`src/rtl/mem_pkg.sv`:
```
// Shared definitions for the MEM stage: funct3 codes, trap causes, FSM states.
package mem_pkg;

    localparam logic [2:0] F3_LB  = 3'b000;
    localparam logic [2:0] F3_LH  = 3'b001;
    localparam logic [2:0] F3_LW  = 3'b010;
    localparam logic [2:0] F3_LBU = 3'b100;
    localparam logic [2:0] F3_LHU = 3'b101;

    localparam logic [2:0] F3_SB  = 3'b000;
    localparam logic [2:0] F3_SH  = 3'b001;
    localparam logic [2:0] F3_SW  = 3'b010;

    localparam logic [3:0] CAUSE_LD_MISALIGN = 4'd4;
    localparam logic [3:0] CAUSE_LD_FAULT    = 4'd5;
    localparam logic [3:0] CAUSE_ST_MISALIGN = 4'd6;
    localparam logic [3:0] CAUSE_ST_FAULT    = 4'd7;

    typedef enum logic [1:0] {
        S_IDLE = 2'd0,
        S_REQ  = 2'd1,
        S_RESP = 2'd2
    } mem_state_t;

endpackage

```
`src/rtl/mem_access_stage_align.sv`:
```
// Byte-lane steering: load extraction/extension and store strobe/replication.
module mem_access_stage_align
    import mem_pkg::*;
(
    input  logic [1:0]  ld_lane,
    input  logic [2:0]  load_type,
    input  logic [31:0] rdata,
    input  logic [1:0]  st_lane,
    input  logic [2:0]  store_type,
    input  logic [31:0] store_data,
    output logic [31:0] load_value,
    output logic [3:0]  wstrb,
    output logic [31:0] wdata
);

    logic [7:0]  ld_byte;
    logic [15:0] ld_half;

    assign ld_byte = rdata[{ld_lane, 3'b000} +: 8];
    assign ld_half = rdata[{ld_lane[1], 4'b0000} +: 16];

    always_comb begin
        load_value = rdata;
        case (load_type)
            F3_LB:   load_value = {{24{ld_byte[7]}}, ld_byte};
            F3_LBU:  load_value = {24'b0, ld_byte};
            F3_LH:   load_value = {{16{ld_half[15]}}, ld_half};
            F3_LHU:  load_value = {16'b0, ld_half};
            default: load_value = rdata;
        endcase
    end

    always_comb begin
        wstrb = 4'b1111;
        wdata = store_data;
        case (store_type)
            F3_SB: begin
                wstrb = 4'b0001 << st_lane;
                wdata = {4{store_data[7:0]}};
            end
            F3_SH: begin
                wstrb = 4'b0011 << {st_lane[1], 1'b0};
                wdata = {2{store_data[15:0]}};
            end
            default: begin
                wstrb = 4'b1111;
                wdata = store_data;
            end
        endcase
    end

endmodule

```
`src/rtl/mem_access_stage.sv`:
```
// Pipeline MEM stage: data-memory access FSM, writeback bundle and trap generation.
module mem_access_stage
    import mem_pkg::*;
#(
    parameter int TIMEOUT_CYCLES = 255,
    parameter int CNT_W          = 8
) (
    input  logic        clk,
    input  logic        reset,
    input  logic        ex_valid,
    input  logic [31:0] ex_result,
    input  logic [31:0] ex_ram_address,
    input  logic [31:0] ex_store_data,
    input  logic [4:0]  ex_rd,
    input  logic        ex_reg_write,
    input  logic        is_load,
    input  logic        is_store,
    input  logic [2:0]  load_type,
    input  logic [2:0]  store_type,
    input  logic        misaligned,
    output logic        dmem_req,
    output logic        dmem_we,
    output logic [29:0] dmem_addr,
    output logic [3:0]  dmem_wstrb,
    output logic [31:0] dmem_wdata,
    input  logic        dmem_gnt,
    input  logic        dmem_rvalid,
    input  logic [31:0] dmem_rdata,
    output logic        mem_stall,
    output logic        mem_wb_valid,
    output logic [4:0]  mem_wb_rd,
    output logic [31:0] mem_wb_result,
    output logic        mem_wb_reg_write,
    output logic        mem_trap,
    output logic [3:0]  mem_trap_cause,
    output logic [31:0] mem_trap_addr
);

    mem_state_t       state;
    logic [CNT_W-1:0] cnt;
    logic [31:0]      addr_q;
    logic [4:0]       rd_q;
    logic             rw_q;
    logic             load_q;
    logic             we_q;
    logic [2:0]       ltype_q;
    logic [3:0]       wstrb_q;
    logic [31:0]      wdata_q;

    logic             is_mem;
    logic             start;
    logic             timeout;
    logic [31:0]      load_value;
    logic [3:0]       st_strb;
    logic [31:0]      st_data;

    assign is_mem  = is_load | is_store;
    assign start   = ex_valid & is_mem & ~misaligned;
    assign timeout = (state != S_IDLE) &&
                     (cnt == CNT_W'(TIMEOUT_CYCLES - 1));

    mem_access_stage_align u_align (
        .ld_lane    (addr_q[1:0]),
        .load_type  (ltype_q),
        .rdata      (dmem_rdata),
        .st_lane    (ex_ram_address[1:0]),
        .store_type (store_type),
        .store_data (ex_store_data),
        .load_value (load_value),
        .wstrb      (st_strb),
        .wdata      (st_data)
    );

    assign dmem_req   = (state == S_REQ);
    assign dmem_we    = we_q;
    assign dmem_addr  = addr_q[31:2];
    assign dmem_wstrb = wstrb_q;
    assign dmem_wdata = wdata_q;

    // Stall also drops on timeout so the faulting instruction is not reissued.
    assign mem_stall = ((state == S_IDLE) & start) |
                       ((state == S_REQ) & ~timeout) |
                       ((state == S_RESP) & ~dmem_rvalid & ~timeout);

    always_ff @(posedge clk or negedge reset) begin
        if (!reset) begin
            state            <= S_IDLE;
            cnt              <= '0;
            addr_q           <= '0;
            rd_q             <= '0;
            rw_q             <= 1'b0;
            load_q           <= 1'b0;
            we_q             <= 1'b0;
            ltype_q          <= '0;
            wstrb_q          <= '0;
            wdata_q          <= '0;
            mem_wb_valid     <= 1'b0;
            mem_wb_rd        <= '0;
            mem_wb_result    <= '0;
            mem_wb_reg_write <= 1'b0;
            mem_trap         <= 1'b0;
            mem_trap_cause   <= '0;
            mem_trap_addr    <= '0;
        end else begin
            mem_wb_valid <= 1'b0;
            mem_trap     <= 1'b0;
            case (state)
                S_IDLE: begin
                    cnt <= '0;
                    if (ex_valid && is_mem && misaligned) begin
                        mem_wb_valid     <= 1'b1;
                        mem_wb_rd        <= ex_rd;
                        mem_wb_result    <= '0;
                        mem_wb_reg_write <= 1'b0;
                        mem_trap         <= 1'b1;
                        mem_trap_cause   <= is_load ? CAUSE_LD_MISALIGN
                                                    : CAUSE_ST_MISALIGN;
                        mem_trap_addr    <= ex_ram_address;
                    end else if (start) begin
                        state   <= S_REQ;
                        addr_q  <= ex_ram_address;
                        rd_q    <= ex_rd;
                        rw_q    <= ex_reg_write;
                        load_q  <= is_load;
                        we_q    <= ~is_load;
                        ltype_q <= load_type;
                        wstrb_q <= is_load ? 4'b0000 : st_strb;
                        wdata_q <= st_data;
                    end else if (ex_valid) begin
                        mem_wb_valid     <= 1'b1;
                        mem_wb_rd        <= ex_rd;
                        mem_wb_result    <= ex_result;
                        mem_wb_reg_write <= ex_reg_write;
                    end
                end
                S_REQ, S_RESP: begin
                    cnt <= cnt + 1'b1;
                    if (state == S_RESP && dmem_rvalid) begin
                        state            <= S_IDLE;
                        mem_wb_valid     <= 1'b1;
                        mem_wb_rd        <= rd_q;
                        mem_wb_result    <= load_q ? load_value : '0;
                        mem_wb_reg_write <= load_q & rw_q;
                    end else if (timeout) begin
                        state            <= S_IDLE;
                        mem_wb_valid     <= 1'b1;
                        mem_wb_rd        <= rd_q;
                        mem_wb_result    <= '0;
                        mem_wb_reg_write <= 1'b0;
                        mem_trap         <= 1'b1;
                        mem_trap_cause   <= load_q ? CAUSE_LD_FAULT
                                                   : CAUSE_ST_FAULT;
                        mem_trap_addr    <= addr_q;
                    end else if (state == S_REQ && dmem_gnt) begin
                        state <= S_RESP;
                    end
                end
                default: state <= S_IDLE;
            endcase
        end
    end

endmodule
```
`config.mk`:
```
export PLATFORM = asap7
export DESIGN_NAME = mem_access_stage
export DESIGN_NICKNAME = d
export VERILOG_FILES = /design/src/rtl/mem_pkg.sv /design/src/rtl/mem_access_stage_align.sv /design/src/rtl/mem_access_stage.sv
export SDC_FILE = /design/constraint.sdc
export NUM_CORES = 1
export LEC_CHECK = 0
export BUFFER_PORTS_ARGS = -buffer_cell BUFx4_ASAP7_75t_R
export CAP_MARGIN = 30
export CORE_ASPECT_RATIO = 0.7
export CORE_MARGIN = 1.2
export CORE_UTILIZATION = 56
export CORNER = BC
export CTS_BUF_LIST = BUFx4_ASAP7_75t_R BUFx8_ASAP7_75t_R
export DETAILED_ROUTE_END_ITERATION = 8
export HOLD_SLACK_MARGIN = 3.0
export PLACE_DENSITY = 0.85
export SLEW_MARGIN = 20
export SYNTH_ARGS = -nofsm -noshare
export SYNTH_HDL_FRONTEND = slang
export SYNTH_SLANG_ARGS = --single-unit
```
`constraint.sdc`:
```
# times in ps, capacitances in fF
create_clock -name clk -period 240 [get_ports clk]
set_clock_uncertainty 10 [all_clocks]
set_input_delay 24 -clock clk [delete_from_list [all_inputs] [get_ports clk]]
set_output_delay 24 -clock clk [all_outputs]
set_load 2 [all_outputs]
```
* Word level (Yosys, flattened, before mapping) *
Index checks and enable logic that the tools add are counted.

operators by class
  equality and inequality tests = 16
  reductions and logical operators = 15
  multiplexer cells = 49
  add/subtract/negate cells = 1
  shift operators = 4
  bitwise gates (word level) = 15

operators by type and width
  cell                                                                     count
  32-bit 2-to-1 mux                                                        9
  32-bit case mux with 2 select lines                                      3
  32-bit case mux with 4 select lines                                      1
  32-bit by 6-bit variable part select with 16-bit output                  1
  32-bit by 6-bit variable part select with 8-bit output                   1
  5-bit 2-to-1 mux                                                         5
  4-bit 2-to-1 mux                                                         4
  4-bit case mux with 2 select lines                                       2
  8-bit case mux with 2 select lines                                       1
  2-bit 2-to-1 mux                                                         7
  1-bit 2-to-1 mux                                                         12
  5-bit case mux with 2 select lines                                       1
  8-bit by 1-bit adder with 8-bit output, second input constant            1
  8-bit == test, second input constant                                     1
  2-bit inequality test, second input constant                             4
  4-bit AND reduction                                                      2
  1-bit AND                                                                7
  3-bit by 1-bit == test with 1-bit output, second input constant          2
  3-bit == test, second input constant                                     2
  3-bit logical NOT                                                        2
  3-bit by 2-bit inequality test with 1-bit output, second input constant  2
  1-bit case mux with 2 select lines                                       3
  3-bit AND reduction                                                      2
  1-bit logical AND                                                        5
  13 further kinds                                                         20

word-level totals
  bits of input ports = 148
  output and inout port bits = 145
  register bits after elaboration = 165

* Logic depth before layout (Yosys ltp) *
Gate-level depths: netlist of the first run.

  depth after elaboration = 6
  gate-level depth with buffers = 8
  gate-level depth less buffers = 6

* Hierarchy *
A second synthesis of the first run with hierarchy kept.

second synthesis, totals
  cell total of the unflattened synthesis = 1032
  area, all modules = 137.037 sq um

by module, submodules not included
  module                  times used  area each (sq um)  sequential area each (sq um)  cells each
  mem_access_stage        1           120.081            62.169                        861
  mem_access_stage_align  1           16.957             0.000                         171

* Worst setup path after synthesis of the first run *
OpenSTA, ideal clock, no wires.

  path type = register -> register
  from = reg cnt[2]
  to = reg mem_trap_addr[10]
  data required time = 215.3 ps
  data arrival time = 205.1 ps
  stages on the path, launching flop included = 7
  buffers on the path = 1
  library setup time = 14.7 ps
  period minus slack after synthesis = 229.8 ps
  slack = 10.2 ps
  cell sequence = DFFASRHQNx1 -> OR5x1 -> OR3x1 -> AO21x1 -> NAND2x2 -> BUFx2 -> OA21x2

between the ends
  cells in the longest elaborated chain, start to end = 4

ends and longest elaborated chain
  item                                    RTL line                 source
  from (decl)                             mem_access_stage.sv:40   logic [CNT_W-1:0] cnt;
  from (signal assigned)                  mem_access_stage.sv:137  cnt <= cnt + 1'b1;
  8-bit == test                           mem_access_stage.sv:60   (cnt == CNT_W'(TIMEOUT_CYCLES - 1));
  1-bit logical AND                       mem_access_stage.sv:59   assign timeout = (state != S_IDLE) &&
  2-bit inequality test (no source line)  n/a
  4-bit AND reduction (no source line)    n/a
  to (signal assigned)                    mem_access_stage.sv:118  mem_trap_addr <= ex_ram_address;
  to (signal assigned)                    mem_access_stage.sv:153  mem_trap_addr <= addr_q;
  to (decl)                               mem_access_stage.sv:36   output logic [31:0] mem_trap_addr

Every way passes these cells.
A chain may end at the register's enable or synchronous reset.

* Worst setup path in the final report of the first run *
  from = reg state[1]
  to = reg wdata_q[19] (netlist: dmem_wdata[19])

between the ends
  cells in the longest elaborated chain, start to end = 2

ends and longest elaborated chain
  item                                  RTL line                 source
  from (decl)                           mem_access_stage.sv:39   mem_state_t state;
  from (signal assigned)                mem_access_stage.sv:87   state <= S_IDLE;
  from (signal assigned)                mem_access_stage.sv:120  state <= S_REQ;
  from (signal assigned)                mem_access_stage.sv:139  state <= S_IDLE;
  2-bit logical NOT                     mem_access_stage.sv:107  case (state)
  3-bit AND reduction (no source line)  n/a
  to (signal assigned)                  mem_access_stage.sv:128  wdata_q <= st_data;
  to (decl)                             mem_access_stage.sv:48   logic [31:0] wdata_q;

Every way passes these cells.

==> results.tsv, run 1 <==
metric	value	unit
status	finished, violations left	
failing checks	negative setup slack	
clock sinks	164	
crit-path max FO	50	
proportion of layout cells with a drive suffix above 1	48.43	%
die area	333.0	sq um
critical path class	reg -> reg	
final setup fails	4	
Hold Fails Final Rpt	0	
PortBufs	291	
via/cell ratio	7.160	
Fmax achieved	4150	MHz
Leak Pwr	106.2	nW
DRT iter0 DRCs	453	
Mapped Area	140.1	sq um
Yosys cell types	38	
relative slew slack	57.43	%
Post-synth ARST share	100.0	%
R2R Path Start	state[1]	
DIE WIDTH	21.30	um
DRT M2 WL	1262	um
fin crit share	100.4	%
Period minus WS final	241.0	ps
register bit total from synthesis	164	
wire length per cell	2.308	um
worst hold path cell count	4	
row cnt	48	
core footprint	244.2	sq um
post-layout power	0.006855	W
Clock transition at path regs	14	ps
Overflow after GRT	0	
number of remaining DRC errors	0	
Worst Tran Pin Value	136.2	ps
Max-cap violations	0	
worst hold path class	in -> reg	
CTS Buffer Depth	2	
H-tree depth	4	
largest net degree at the start of global routing	78	
Slew Limit Fails	0	
P&R area growth vs syn	44.62	%
crit path launch type	flop	
Starting Density	57.35	%
Most used DFF post-synth	DFFASRHQNx1	
worst reg2reg path endpoint	dmem_wdata[19]	
biggest area consumer among synthesized cells	DFFASRHQNx1	
first-pass GRT wire length	6475	um
Post-Route Setup TNS	-2.824	ps
crit path DAT	275	ps
root buf cell	BUFx4	
clock buffer count from CTS	17	
post-detail-place hpwl	2840	um
first drt pass iteration count	4	
Synth Instances	1037	
Inserted Diodes	0	
Synth area leaders	DFFASRHQNx1 (44%), AO21x1 (7.7%), INVx1 (5.5%)	
final wirelength	4263	um
placement-stage worst setup slack	-1.305	ps
Vias	13220	
unrepaired setup endpoints after global routing	yes	
worst vdd ir	12.47	mV
M3 wire len	2056	um
Clock Latency Late Sink	60	ps
Mean Syn Cell Area	0.1351	sq um
final worst slack	-0.9915	ps
worst setup path endpoint	dmem_wdata[19]	
RePlAce Congestion	0.5854	
YS warnings	1	
Req. time, crit path	274	ps
most common cell after layout, fill and taps aside	BUFx4	
Die Y	15.63	um
cell count of the worst reg-to-reg path	7	
Non-Filler Instances	1847	
Critical Path Start	state[1]	
final net count	1888	
most frequent cells in the layout	BUFx4 (291), BUFx2 (276), INVx1 (175), DFFASRHQNx1 (164), TIEHIx1 (164)	
PwrDens	33840	nW/um^2
Synth top area share	44.38	%
placed insts	1524	
worst-case hold slack	4.874	ps
M4 wire length	735	um
CTS tree	done	
I/O pin cnt	293	
Total GRT Usage	15.19	%
reg2reg setup slack	-1	ps
vias in the first global route	12210	
Layout fillers	1015	
Worst Setup End Kind	flop	
sequential-to-total area share from yosys stat	44.38	%
post-route antenna net violation count	0	
-- critical path, stage by stage (launching register included) --
cell and delay (ps):
DFFASRHQNx1 49, BUFx3 18, BUFx6f 13, NAND2x2 8, OR3x2 30, BUFx3 16, BUFx6f 15, AOI21x1 23
-- per-stage QoR --
stage          area, sq um  utilization (%)
2_1_floorplan        147.2                -
3_3_place_gp         176.6            72.32
3_5_place_dp         176.6            72.32
4_1_cts              201.8            82.63
5_1_grt              202.6            82.94
6_report             202.6            82.94
-- Yosys cell counts (2+ instances only) --
cell type / number
AND2x2: 60
AND3x1: 16
AND4x1: 2
AO21x1: 123
AO221x1: 36
AO222x2: 4
AO22x1: 14
AO32x1: 5
AOI211x1: 18
AOI21x1: 27
AOI22x1: 20
BUFx2: 98
BUFx3: 4
BUFx4f: 2
DFFASRHQNx1: 164
INVx1: 176
NAND2x1: 72
NAND2x2: 2
NOR2x1: 41
OA211x2: 44
OA21x2: 58
OA31x2: 5
OAI21x1: 12
OR2x2: 6
OR3x1: 12
OR4x1: 4
-- final cells by class --
cell class / instances / area, sq um / area share (%)
Clock buffer: 19 / 3.251 / 1.605
Clock inverter: 11 / 0.7436 / 0.3671
Inverter: 177 / 7.771 / 3.836
Multi-Input combinational cell: 589 / 62.37 / 30.79
Sequential cell: 164 / 62.17 / 30.69
Tap cell: 96 / 2.799 / 1.382
Tie cell: 165 / 7.217 / 3.563
Timing Repair Buffer: 626 / 56.25 / 27.77
-- worst min-delay path by stage --
stage | startpoint | endpoint | slack (ps)
floorplan | reset | addr_q[0] | -3
global route | dmem_rdata[1] | mem_wb_result[1] | 3
finish | dmem_rdata[5] | mem_wb_result[5] | 5
CTS | ex_store_data[0] | dmem_wdata[16] | 3
global placement | mem_wb_result[21] | mem_wb_result[21] | 28
detailed placement | mem_wb_result[27] | mem_wb_result[27] | 28
-- per-layer routing --
layer  share of wire [%]  vias up  track usage (%)
M4                    17      241            6.195
M5                   4.7        4            4.265
M6                  0.16        0                0
M3                    48     1428            30.46
M7                     0        -                0
M2                    30     6859            33.67
M1                     -     4692                -
-- kinds of logic after synthesis --
| family | count (synthesis) | synth area share [%] |
|---|---|---|
| AO/OA/AOI/OAI | 369 | 30.32 |
| buffers and inverters | 282 | 11.16 |
| AND/OR/NAND/NOR | 219 | 13.96 |
| flip-flops | 164 | 44.38 |
| other | 2 | 0.06245 |
| XOR/XNOR | 1 | 0.1145 |
-- state kept, by name, indices dropped and copies added (netlist names), 2 cells and up --
signal / flops
mem_trap_addr: 32
state: 2
rd_q: 5
dmem_wstrb: 4
cnt: 8
ltype_q: 3
dmem_wdata: 32
mem_trap_cause: 3
mem_wb_rd: 5
addr_q: 32
mem_wb_result: 32
-- what timing repair did --
item | in CTS | in global routing
setup endpoints to repair | 33 | 14
hold buffers | 274 | 2
hold endpoints to repair | 180 | 1
setup buffers | 11 | 7
pin swaps | 5 | 6
resized for setup | 9 | 4
-- where the power goes --
part	switching (W)	leakage (nW)	internal [W]
Combinational	0.00198	83.7	0.00205
Sequential	0.000304	19.2	0.00177
Clock	0.000380	3.29	0.000369
No activity file was read; power rests on OpenSTA's default activity.
==> run 2: changes to the inputs <==
--- a/config.mk
+++ b/config.mk
@@ -5,6 +5,7 @@
 export SDC_FILE = /design/constraint.sdc
 export NUM_CORES = 1
 export LEC_CHECK = 0
+export ABC_AREA = 1
 export BUFFER_PORTS_ARGS = -buffer_cell BUFx4_ASAP7_75t_R
 export CAP_MARGIN = 30
 export CORE_ASPECT_RATIO = 0.7
@@ -14,7 +15,7 @@
 export CTS_BUF_LIST = BUFx4_ASAP7_75t_R BUFx8_ASAP7_75t_R
 export DETAILED_ROUTE_END_ITERATION = 8
 export HOLD_SLACK_MARGIN = 3.0
-export PLACE_DENSITY = 0.85
+export PLACE_DENSITY = 0.84
 export SLEW_MARGIN = 20
 export SYNTH_ARGS = -nofsm -noshare
 export SYNTH_HDL_FRONTEND = slang
==> run 2 against run 1 <==
Against the previous run:
- the run still ends with negative setup slack unresolved
- hold slack improved by 0.19 ps
- fmax decreased by 5.0%
- sequential power decreased by 31%
- largest cell class unchanged
==> results.tsv, run 2 <==
metric	value	unit	change
crit path launch type	flop		
PwrDens	20530	nW/um^2	-39%
CTS tree	done		
relative slew slack	72.02	%	+15 points
Mean Syn Cell Area	0.1248	sq um	-7.6%
die area	346.9	sq um	+4.2%
most common cell after layout, fill and taps aside	BUFx2		
placed insts	1667		+9.4%
Inserted Diodes	0		unchanged
Synth top area share	42.35	%	-2.0 points
via/cell ratio	6.827		-4.6%
hold wc startpoint	dmem_rdata[26]		
vias in the first global route	12860		+5.3%
worst hold path class	in -> reg		
Mapped Area	146.8	sq um	+4.8%
Crit-path slowest cell	DFFASRHQNx1		
final wirelength	4799	um	+13%
clock sinks	164		unchanged
Hold Path End	mem_wb_result[26]		
Max-cap violations	0		unchanged
Hold Fails Final Rpt	0		unchanged
worst hold path cell count	6		+2
proportion of layout cells with a drive suffix above 1	42.04	%	-6.4 points
post-route cell area	222.2	sq um	+9.7%
Non-Filler Instances	2077		+12%
crit-path cells	BUFx3 -> NAND2x2 -> NOR2x2 -> NOR2x2 -> OAI21x1 -> BUFx10 -> NAND2x2 -> BUFx6f		
commonest cells in the netlist	INVx1 (192), DFFASRHQNx1 (164), NAND2x1 (163), NOR2x1 (156), AO21x1 (135)		
Fmax achieved	3940	MHz	-5.0%
final net count	2115		+12%
cell count of the worst reg-to-reg path	10		+3
fin crit share	105.7	%	+5.3 points
P&R area growth vs syn	51.39	%	
Starting Density	57.56	%	+0.21 points
crit-path max FO	4		-92%
Critical Path Start	state[0]		
R2R Path Start	state[1]		
CP max stage delay	53	ps	+5 ps
Total GRT Usage	15.29	%	+0.10 points
final setup fails	27		+23
Leak Pwr	121.5	nW	+14%
failing checks	negative setup slack		
register bit total from synthesis	164		unchanged
count leader, synth	INVx1		
Slew Limit Fails	0		unchanged
Yosys cell types	28		-26%
status	finished, violations left		
biggest area consumer among synthesized cells	DFFASRHQNx1		
worst reg2reg path endpoint	mem_wb_result[30]		
Vias	14180		+7.2%
Period minus WS final	253.8	ps	+12.78 ps
Worst Tran Pin Value	89.55	ps	-46.68 ps
placed cell area	183.9	sq um	+4.1%
DRT iter0 DRCs	313		-31%
I/O pin cnt	293		unchanged
unrepaired setup endpoints after global routing	yes		
most frequent cells in the layout	BUFx2 (324), BUFx4 (294), INVx1 (190), DFFASRHQNx1 (164), TIEHIx1 (164)		
Post-Route Setup TNS	-119.8	ps	-117.0 ps
first-pass GRT wire length	6719	um	+3.8%
Clock transition at path regs	15	ps	about the same
crit path DAT	220	ps	-55 ps
core footprint	255.0	sq um	+4.4%
Synth Instances	1176		+13%
first drt pass iteration count	4		unchanged
wire length per cell	2.311	um	+0.11%
worst vdd ir	7.162	mV	-43%
largest net degree at the start of global routing	69		-12%
clock buffer count from CTS	17		unchanged
sequential-to-total area share from yosys stat	42.35	%	-2.0 points
Die Y	15.95	um	+2.0%
number of remaining DRC errors	0		unchanged
critical path class	reg -> out		
Layout fillers	918		-9.6%
Req. time, crit path	206	ps	-68 ps
final worst slack	-13.78	ps	-12.78 ps
Synth area leaders	DFFASRHQNx1 (42%), NAND2x1 (9.7%), NOR2x1 (9.3%)		
Worst Setup End Kind	primary output		
root buf cell	BUFx4		
CTS Buffer Depth	2		unchanged
row cnt	49		+2.1%
post-route antenna net violation count	0		unchanged
reg2reg setup slack	-9	ps	-8 ps
Clock Latency Late Sink	60	ps	about the same
PortBufs	291		unchanged
Most used DFF post-synth	DFFASRHQNx1		
H-tree depth	4		unchanged
RePlAce Congestion	0.5803		-0.87%
post-detail-place hpwl	2832	um	-0.29%
Post-synth ARST share	100.0	%	unchanged
Overflow after GRT	0		unchanged
DIE WIDTH	21.75	um	+2.1%
YS warnings	1		unchanged
[run 2: cell types whose count changed in the layout (fill, tap and decap cells not counted), moves of 20 or more]
cell | previous run | this run
AND2x2 | 60 | 20
AND3x1 | 15 | 47
AO221x1 | 36 | 0
AOI21x1 | 27 | 72
AOI22x1 | 20 | 0
BUFx2 | 276 | 324
BUFx6f | 16 | 36
NAND2x1 | 70 | 156
NOR2x1 | 41 | 124
NOR2x2 | 0 | 33
OA211x2 | 44 | 1
OA21x2 | 58 | 16
OAI21x1 | 12 | 74
[run 2: critical path: cells and delay by family (launching register included)]
kind,cells,cell delay [ps]
flops,1,53
simple gates,4,37
buf+inv,3,54
compound gates,1,12
[run 2: per-layer routing]
metal / routed length [um] / track usage, % / part of all wire, % / vias to the layer above
M5: 219 / 3.877 / 4.6 / 2
M4: 792 / 5.560 / 17 / 243
M6: 0 / 0 / 0 / 0
M1: - / - / - / 5046
M2: 1434 / 34.07 / 30 / 7402
M7: 0 / 0 / 0 / -
M3: 2351 / 31.23 / 49 / 1487
[run 2: per-stage QoR]
step,setup slack (ps),util (%),hold WS (ps),total power [W]
floorplan,11.41,-,-2.904,0.002667
global placement,13.19,72.11,22.00,0.003318
detailed placement,8.317,72.11,21.82,0.003340
CTS,-13.72,83.80,3.844,0.004355
global route,-23.42,87.14,2.350,0.004687
finish,-13.78,87.14,5.067,0.004564
[run 2: cell type report]
| cell class | count | area, sq um | share of cell area [%] |
|---|---|---|---|
| inverter | 193 | 8.486 | 3.818 |
| tap | 98 | 2.858 | 1.286 |
| multi-input combinational | 714 | 70.95 | 31.92 |
| clock buffer | 20 | 3.281 | 1.476 |
| clock inverter | 11 | 0.9623 | 0.4330 |
| sequential | 164 | 62.17 | 27.97 |
| timing repair buffer | 712 | 66.32 | 29.84 |
| tie | 165 | 7.217 | 3.247 |
[run 2: worst max-delay path by stage]
stage / slack [ps] / to / depth (start not counted)
4_1_cts: -14 / mem_stall / 6
3_5_place_dp: 8 / dmem_wdata[8] / 6
6_report: -14 / mem_stall / 8
3_3_place_gp: 13 / dmem_wdata[8] / 6
2_1_floorplan: 11 / mem_wb_result[21] / 8
5_1_grt: -23 / mem_stall / 8
[run 2: report_power, final]
part	switching [W]	internal, W
clock network	0.000414	0.000378
registers	0.000177	0.00125
logic	0.00116	0.00118
[run 2: logic make-up (layout without fill, tap and decap cells)]
family | count (synthesis) | in the layout | synth area share (%)
simple gates | 396 | 396 | 23.85
compound gates | 313 | 313 | 22.23
buf+inv | 296 | 936 | 10.97
flops | 164 | 164 | 42.35
xor+xnor | 5 | 5 | 0.5462
other cells | 2 | 165 | 0.05959
[run 2: timing repair]
action                                  CTS  global route
setup buffers                            12            33
endpoints found under the setup margin    1           101
endpoints found under the hold margin   242            12
gates resized for setup                   6            91
hold buffers                            332            12
gates cloned                              1             9
pin swaps                                 7            21
